## src/rtl/alu_result_serializer.sv

```systemverilog
// alu_result_serializer: captures one ALU result by valid/ready handshake and shifts it out
// MSB-first as a {marker, zero, carry, result} frame, counting completed frames.
module alu_result_serializer #(
   parameter int DATA_W  = 8,
   parameter int CLK_DIV = 4
) (
   input  logic              clk,
   input  logic              rst,
   input  logic              in_valid,
   output logic              in_ready,
   input  logic [DATA_W-1:0] in_result,
   input  logic              in_carry,
   input  logic              in_zero,
   output logic              ser_out,
   output logic              ser_frame,
   output logic              done,
   output logic [7:0]        frame_cnt
);
   localparam int W  = DATA_W + 3;
   localparam int BW = $clog2(W);
   typedef enum logic [1:0] {IDLE, SHIFT, DONE} state_t;
   state_t        state, state_nxt;
   logic [W-1:0]  sreg, sreg_nxt;
   logic [BW-1:0] bit_cnt, bit_nxt;
   logic [7:0]    div, div_nxt;
   logic          bit_end;
   always_comb begin
      state_nxt = state;
      sreg_nxt  = sreg;
      bit_nxt   = bit_cnt;
      div_nxt   = div;
      bit_end   = div == 8'(CLK_DIV - 1);
      if (state == IDLE && in_valid && in_ready) begin
         state_nxt = SHIFT;
         sreg_nxt  = {1'b1, in_zero, in_carry, in_result};
         bit_nxt   = '0;
         div_nxt   = '0;
      end else if (state == SHIFT) begin
         div_nxt = bit_end ? 8'd0 : div + 8'd1;
         if (bit_end && bit_cnt == BW'(W - 1))
            state_nxt = DONE;
         else if (bit_end) begin
            bit_nxt  = bit_cnt + BW'(1);
            sreg_nxt = sreg << 1;
         end
      end else if (state == DONE)
         state_nxt = IDLE;
   end
   // outputs are registered from the next state so they line up with the state they describe
   always_ff @(posedge clk) begin
      if (rst) begin
         state     <= IDLE;
         sreg      <= '0;
         bit_cnt   <= '0;
         div       <= '0;
         in_ready  <= 1'b1;
         ser_out   <= 1'b0;
         ser_frame <= 1'b0;
         done      <= 1'b0;
         frame_cnt <= '0;
      end else begin
         state     <= state_nxt;
         sreg      <= sreg_nxt;
         bit_cnt   <= bit_nxt;
         div       <= div_nxt;
         in_ready  <= state_nxt == IDLE;
         ser_frame <= state_nxt == SHIFT;
         ser_out   <= state_nxt == SHIFT && sreg_nxt[W-1];
         done      <= state_nxt == DONE;
         frame_cnt <= frame_cnt + 8'(state == DONE);
      end
   end
endmodule

```

## config.mk

```make
export PLATFORM = ihp-sg13g2
export DESIGN_NAME = alu_result_serializer
export DESIGN_NICKNAME = d
export VERILOG_FILES = /design/src/rtl/alu_result_serializer.sv
export SDC_FILE = /design/constraint.sdc
export NUM_CORES = 1
export LEC_CHECK = 0
export ABC_AREA = 0
export BUFFER_PORTS_ARGS = -buffer_cell sg13g2_buf_4
export CORE_MARGIN = 20
export CORE_UTILIZATION = 55
export DETAILED_ROUTE_END_ITERATION = 7
export HOLD_SLACK_MARGIN = 0.05
export PLACE_DENSITY = 0.76
export SETUP_SLACK_MARGIN = 0.3
export SYNTH_ARGS = -nofsm -noshare
export SYNTH_HDL_FRONTEND = slang
export SYNTH_SLANG_ARGS = --single-unit
```

## constraint.sdc

```tcl
create_clock -name clk -period 1.2 [get_ports clk]
set_input_delay 0.24 -clock clk [delete_from_list [all_inputs] [get_ports clk]]
set_output_delay 0.24 -clock clk [all_outputs]
set_load 0.01 [all_outputs]
```

# Word level (Yosys, flattened, before mapping)
# Index checks and enable logic that the tools add are counted.
# op_classes
addsub,3
eq_ne,7
muxes,9
n_bitwise,1
reduce_logical,11
# ops
cell,n
2-to-1 mux 11 bit,4
adder 8 x 1 -> 8 bit,1
adder 8 x 1 -> 8 bit (second input constant),1
== test 8 x 2 -> 1 bit (second input constant),1
2-to-1 mux 2 bit,4
2-to-1 mux 8 bit,1
AND reduction 3 bit,2
adder 4 x 1 -> 4 bit (second input constant),1
== test 2 x 1 -> 1 bit (second input constant),2
== test 2 bit (second input constant),2
== test 4 bit (second input constant),1
logical AND 1 bit,4
logical NOT 2 bit,2
nonzero test 2 bit,2
!= test 2 bit (second input constant),1
OR reduction 2 bit,1
inverter 1 bit,1
# word_totals
reg_bits,37
out_inout_bits,12

# Logic depth before layout (Yosys ltp)
# Gate-level depths: netlist (run 1).
# logic_depth
word_depth,7
mapped_depth,7
mapped_depth_nobuf,4

# Worst setup path before layout (run 1)
# Ideal clock, no wire load.
# synth_timing
kind,reg2reg
start,register state[0]
end,register bit_cnt[1]
arrival_ps,873
slack_ps,204
path_stages_with_launch,8
path_buffers,3
period_less_slack_ps,996
path_cell_list,dfrbpq_1 nor2b_2 buf_8 and4_1 buf_8 buf_16 nand3b_1 a21oi_1
# synth_via
elab_chain_len,4
word_cells_on_any_way,6
# synth_rtl
item,line_no,text
start: declaration,22,"state_t state, state_nxt;"
start signal: assignment,62,state <= state_nxt;
logical NOT 2 bit,33,if (state == IDLE && in_valid && in_ready) begin
logical AND 1 bit (2 in series),33,
OR reduction 2 bit (no line),-,
end signal: assignment,64,bit_cnt <= bit_nxt;
end: declaration,24,"logic [BW-1:0] bit_cnt, bit_nxt;"
# Several ways; a longest one is shown, not always the timed one.
# A chain may end at the register's enable or synchronous reset.

# Worst setup path in the final report (run 1)
# layout_timing
start,register div[7]
end,register sreg[1]
# layout_via
elab_chain_len,4
word_cells_on_any_way,5
# layout_rtl
item,line_no,text
start: declaration,25,"logic [7:0] div, div_nxt;"
start signal: assignment,65,div <= div_nxt;
== test 8 x 2 -> 1 bit *,32,bit_end = div == 8'(CLK_DIV - 1);
logical AND 1 bit,40,if (bit_end && bit_cnt == BW'(W - 1))
!= test 2 bit (no line),-,
AND reduction 3 bit (no line) *,-,
end signal: assignment,63,sreg <= sreg_nxt;
end: declaration,23,"logic [W-1:0] sreg, sreg_nxt;"
# Every way passes the cells marked *; elsewhere a longest branch is shown, timed or not.

==> summary.txt, run 1 <==
Yosys
  – Synth Area per Inst: between 15 and 20 um^2
  – YS warnings: 1
  – Seq cells post-synth: 37
  – Sequential share of the synthesized area: 0.506
  – Post-Syn Area: between 3000 and 4000 um^2
  – Cells after synthesis: 218
  – Top FF cell, synth: dfrbpq_1
  – Synth unique cells: 31

Critical path
  – Reg-to-reg endpoint: sreg[1]$_SDFFE_PP0P_
  – Reg2Reg Depth: 6
  – Worst Setup Start Kind: flop
  – Critical register-to-register path startpoint: div[7]$_SDFFE_PP0P_
  – Crit-path max FO: 5
  – Critical Path RT: 1.29 ns
  – Kind of end point of the critical path: flop
  – R2R setup slack: around 0.14 ns
  – CP Launch Point: div[7]$_SDFFE_PP0P_
  – Crit path kind: reg -> reg
  – Crit path arrival time: approximately 1.2 ns
  – Worst setup path end: sreg[1]$_SDFFE_PP0P_

STA
  – Pins Over Slew Limit: 0
  – Final min period: 1.06 ns
  – RSZ-0062 raised after global routing: true
  – Max Clock Skew: between 0.005 and 0.006 ns
  – Fmax: ~940 MHz
  – Final setup violation count: 0
  – Total negative slack: 0 ns
  – Period utilisation layout: 0.885
  – Max-fanout violation count: 0
  – Slew @ Worst Pin: 0.158 ns
  – Max-Slew Margin vs Limit: 0.937
  – Final Hold Viols: 0

Global routing
  – Metal2 GRT Util: 0.190
  – Total track usage: 0.0659
  – Metal3 GRT Util: 0.0871
  – Routing usage on Metal4: 0
  – Antenna violations before repair: 0
  – First-pass GRT wire length: between 10 and 15 mm
  – Busiest layer in global routing: Metal2
  – GRT Residual Overflow: 0
  – Vias in the first global route: around 1,800
  – Largest net degree at the start of global routing: 9

Routing
  – DR WL Metal3: between 2 and 3 mm
  – Metal4 Routed Length: roughly 180 um
  – Final ANT Viol Nets: 0
  – Initial DRC Count: 85
  – Post-Route WL: between 6 and 7 mm
  – Vias: around 1,800
  – Routed len/inst: just over 20 um
  – Average vias per placed instance: 5.39
  – First-pass iteration count of the detailed router: 4
  – DRC viols: 0
  – WL Metal2: about 4.0 mm

Hold path
  – Hold Path Class: in -> reg

Final layout
  – Area growth syn-to-layout: 33.1%
  – Most frequent cells in the layout: tiehi (37), a21oi_1 (36), buf_4 (36)
  – Share of cells above drive strength 1: 0.253
  – Layout net count: around 340
  – Fill cells: between 200 and 300
  – Design area: about 4800 um^2
  – Most common cell after layout, fill and taps aside: tiehi
  – Antenna cells: 0

Clock network
  – Root Driver: buf_4
  – Clock Sink Count: 37
  – Post-CTS Hold Fix Bufs: 0
  – Clock-pin slew on the worst setup and hold paths: roughly 0.040 ns
  – Clock Latency Late Sink: approximately 0.22 ns
  – Longest Clk Path Bufs: 2
  – Htree depth: 3
  – CTS tree: done
  – CTS Buf Count: 9

Placed design
  – PortBufs: 24
  – RePlAce Congestion: 0.486
  – DP HPWL: 4.54 mm
  – Area after DPL: about 4100 um^2

Floorplan
  – Die width: ~120 um
  – Num ports: 25
  – Initial core utilization: 0.592
  – Core area: ~6100 um^2
  – # Taps: 0
  – Die height: around 120 um
  – Num rows: 20
  – Full die area: 14,600 um^2

Run
  – Max Cap Viol: 0

Power and ir drop
  – Worst vdd ir: ~14 mV
  – Pleak: ~110 nW
  – PD cells: approximately 540 nW/um^2

Outcome
  – Status: finished, final reports clean
==> timing repair <==
| item | CTS | global route |
|---|---|---|
| endpoints found under the hold margin | 0 | 0 |
| setup buffers | 19 | 9 |
| gates resized for setup | 31 | 15 |
| endpoints found under the setup margin | 32 | 32 |
| pin swaps | 17 | 17 |
==> Yosys cell counts, types with 2 or more instances <==
master	number	area [um^2]
dfrbpq_1	37	1810
nand2_1	13	94.3
buf_4	2	29.0
a22oi_1	10	108
and2_1	6	54.4
buf_2	2	18.1
nand3b_1	2	25.4
buf_8	3	70.8
buf_1	7	50.8
nand4_1	5	54.4
o21ai_1	17	154
nor2b_1	5	45.4
inv_1	17	92.5
and4_1	2	29.0
nor3_1	2	18.1
nand3_1	7	63.5
a21oi_1	39	354
xnor2_1	9	131
nor2_1	17	123
xor2_1	4	58.1
nor4_2	2	43.5
==> kinds of logic after synthesis <==
logic type                after synthesis  share of synthesized area
other                                   1                    0.00202
buffers and inverters                  32                     0.0855
AOI/OAI and AO/OA                      67                      0.176
muxes                                   1                    0.00506
DFF                                    37                      0.506
xor gates and xnor gates               13                     0.0526
and+or+nand+nor                        67                      0.174
==> report_power, final <==
| part | switching, W | internal, W |
|---|---|---|
| Clock | 0.000285 | 0.000319 |
| Sequential | 0.0000120 | 0.00173 |
| Combinational | 0.000128 | 0.000118 |
| Total | 0.000425 | 0.00217 |
==> cell type report <==
cell class | instances | area [um^2] | area share
tie | 37 | 269 | 0.0563
clock buffer | 13 | 160 | 0.0335
timing repair buffer | 73 | 878 | 0.184
sequential | 37 | 1820 | 0.382
clock inverter | 3 | 16.3 | 0.00342
inverter | 17 | 92.5 | 0.0194
multi-input combinational | 148 | 1530 | 0.321
==> worst min-delay path by stage <==
stage	startpoint	end	slack, ns	cells past startpoint
global route	rst	frame_cnt[2]$_SDFF_PP0_	0.15	2
finish	rst	frame_cnt[2]$_SDFF_PP0_	0.17	2
detailed placement	state[0]$_SDFF_PP0_	state[1]$_SDFF_PP0_	0.30	2
global placement	state[0]$_SDFF_PP0_	state[1]$_SDFF_PP0_	0.30	2
floorplan	state[0]$_SDFF_PP0_	state[1]$_SDFF_PP0_	0.28	2
CTS	rst	frame_cnt[2]$_SDFF_PP0_	0.16	2
==> critical path, stage by stage, from the launching register on <==
cell	delay (ns)
dfrbpq_2	0.19
nor4_2	0.18
nand4_1	0.12
buf_2	0.13
buf_8	0.09
o21ai_1	0.12
a21oi_1	0.10
==> state kept, by name, indices dropped and copies added, names as in the netlist <==
register / count
div: 8
state: 2
in_ready: 1
ser_frame: 1
ser_out: 1
bit_cnt: 4
sreg: 11
done: 1
frame_cnt: 8
==> per-stage QoR <==
stage                     setup slack (ns)  hold WS, ns  power, W  std cells   util
after floorplan                      0.232        0.281   0.00188        254      -
after global placement              0.0843        0.296   0.00194        284  0.684
after detailed placement            0.0503        0.304   0.00195        284  0.684
after CTS                            0.180        0.157   0.00259        319  0.762
after global routing                0.0580        0.147   0.00269        328  0.787
final                                0.138        0.169   0.00259        328  0.787
==> per-layer routing <==
metal   up-vias  share of wire
Metal4        0          0.027
Metal3       36           0.37
Metal2      775           0.60
Metal5        -              0
Metal1      957              -
Power figures use the tool's default switching activity.
==> run 2: changes to the inputs <==
CTS_CLUSTER_DIAMETER = 120   (was unset)
PLACE_DENSITY = 0.88   (was 0.76)
==> run 2 against run 1 <==
Against the previous run: utilization fell by 1.8 points; clock skew grew 0.0011 ns; flip-flop and latch count stayed put; setup slack gained 0.025 ns; cell count unchanged; die area stayed put; combinational power decreased by 12%; first-iteration DRC count grew 56%; non-clock buffer count is the same; register-to-register slack improved by 0.02 ns; sequential power about the same; highest routed layer is now Metal5.
==> summary.txt, run 2 (synthesis gave the netlist of run 1 again) <==
STA
  – Max-Slew Margin vs Limit: 0.925
  – Final min period: slightly above 1 ns
  – Period utilisation layout: 0.864
  – Max Clock Skew: 0.00687 ns
  – Slew @ Worst Pin: around 0.19 ns
  – Final setup violation count: 0
  – Max-fanout violation count: 0
  – RSZ-0062 raised after global routing: true
  – Total negative slack: 0 ns
  – Pins Over Slew Limit: 0
  – Fmax: just under 1000 MHz
  – Final Hold Viols: 0

Final layout
  – Design area: about 4700 um^2
  – Multi-input logic area: 1520 um^2
  – Top reg by flops: sreg
  – Fill cells: 260
  – Registers with the most flip-flops: sreg (11), div (8), frame_cnt (8)
  – Share of cells above drive strength 1: 0.241
  – Layout net count: 336
  – Area taken by flip-flops and latches: approximately 1800 um^2
  – Max reg flops: 11
  – Most frequent cells in the layout: a21oi_1 (37), tiehi (37), buf_4 (35), buf_1 (35), dfrbpq_1 (29)
  – Area growth syn-to-layout: 30.0%
  – Antenna cells: 0

Power and ir drop
  – Worst vdd ir: 4.71 mV
  – PD cells: ~550 nW/um^2
  – Sw Pwr: 0.000425 W
  – Switching share of power: 0.166
  – Pleak: 117 nW
  – Gate power share: 0.084
  – Clk network pwr share: 0.238
  – Reg power frac: 0.678
  – Int Pwr: around 0.0021 W

Critical path
  – Crit path kind: reg -> reg
  – Crit path arrival time: 1.12 ns
  – Crit-path max FO: 6
  – Kind of end point of the critical path: flop
  – Worst Setup Start Kind: flop
  – Critical Path RT: between 1 and 1.5 ns

Placed design
  – DP HPWL: 4.44 mm
  – Area after DPL: approximately 4100 um^2
  – RePlAce Congestion: between 0.4 and 0.5
  – PortBufs: 24

Routing
  – First-pass iteration count of the detailed router: 4
  – Post-Route WL: roughly 6.7 mm
  – Average vias per placed instance: approximately 5.5
  – Routed len/inst: about 20 um
  – Metal4 Routed Length: roughly 460 um
  – Final ANT Viol Nets: 0
  – DRC viols: 0
  – Initial DRC Count: ~130
  – DR WL Metal3: between 2 and 2.5 mm
  – Vias: 1,802
  – WL Metal2: 3.75 mm

Global routing
  – GRT Residual Overflow: 0
  – Busiest layer in global routing: Metal2
  – First-pass GRT wire length: 10.7 mm
  – Antenna violations before repair: 0
  – Largest net degree at the start of global routing: 9
  – Metal2 GRT Util: 0.179
  – Total track usage: 0.0654
  – Routing usage on Metal4: 0.00398
  – Metal3 GRT Util: 0.0906
  – Vias in the first global route: about 1,800

Floorplan
  – Num rows: 20
  – Initial core utilization: 0.592
  – Die height: ~120 um
  – Num ports: 25
  – Full die area: 14,600 um^2
  – Die width: 121 um
  – Core area: roughly 6000 um^2
  – # Taps: 0

Clock network
  – Htree depth: 3
  – Clock-pin slew on the worst setup and hold paths: 0.04 ns
  – CTS Buf Count: 9
  – Root Driver: buf_4
  – Post-CTS Hold Fix Bufs: 0
  – Longest Clk Path Bufs: 2
  – CTS tree: done
  – Clock Sink Count: 37
  – Clock Latency Late Sink: 0.22 ns

Run
  – Max Cap Viol: 0

Hold path
  – Hold Path Class: in -> reg

Outcome
  – Status: finished, final reports clean
-- run 2: changes by cell type in the layout (fill, tap and decap cells not counted), moves of 2 or more --
cell      before  now
dfrbpq_2       6    8
buf_8          8    2
buf_1         30   35
dfrbpq_1      31   29
buf_2         12   14
-- run 2: repair_timing --
| item | CTS | global route |
|---|---|---|
| pin swaps | 13 | 16 |
| setup endpoints to repair | 30 | 32 |
| hold endpoints to repair | 0 | 0 |
| setup buffers | 18 | 11 |
| gates resized for setup | 18 | 18 |
-- run 2: final timing paths --
check | from | endpoint | slack, ns | cells past startpoint
max | state[1]$_SDFF_PP0_ | div[5]$_SDFFE_PP0P_ | 0.16 | 5
min | rst | frame_cnt[2]$_SDFF_PP0_ | 0.17 | 2
max reg2reg | state[1]$_SDFF_PP0_ | div[5]$_SDFFE_PP0P_ | 0.16 | 5
min reg2reg | bit_cnt[3]$_SDFFE_PP0P_ | bit_cnt[3]$_SDFFE_PP0P_ | 0.32 | 2
-- run 2: per-layer routing --
| metal | vias to the layer above | part of all wire |
|---|---|---|
| Metal5 | - | 0.00090 |
| Metal4 | 2 | 0.068 |
| Metal3 | 70 | 0.37 |
| Metal2 | 779 | 0.56 |
| Metal1 | 951 | - |
-- run 2: final cells by class --
class                      instances  share of cell area
clock inverter                     3             0.00350
timing repair buffer              73               0.167
tie                               37              0.0576
multi-input combinational        148               0.326
sequential                        37               0.392
inverter                          17              0.0199
clock buffer                      13              0.0343
-- run 2: power by group through the flow --
stage / logic, W / registers (W) / clock network (W)
global route: 0.000243 / 0.00174 / 0.000678
global placement: 0.000181 / 0.00176 / 0
detailed placement: 0.000184 / 0.00176 / 0
CTS: 0.000196 / 0.00174 / 0.000625
floorplan: 0.000124 / 0.00176 / 0
finish: 0.000217 / 0.00174 / 0.000610
-- run 2: per-stage QoR --
step                hold slack, ns  power [W]  setup WS [ns]  std cells  utilization
global route                 0.150    0.00266         0.0837        328        0.769
detailed placement           0.301    0.00195         0.0819        283        0.682
finish                       0.171    0.00257          0.163        328        0.769
floorplan                    0.281    0.00188          0.232        254            -
CTS                          0.167    0.00256          0.190        317        0.744
global placement             0.300    0.00194          0.120        283        0.682
-- run 2: worst max-delay path: stages (launching register included) --
cell and delay (ns):
dfrbpq_2 0.23, nor2b_2 0.10, buf_1 0.10, nand4_1 0.19, or4_1 0.22, o21ai_1 0.05
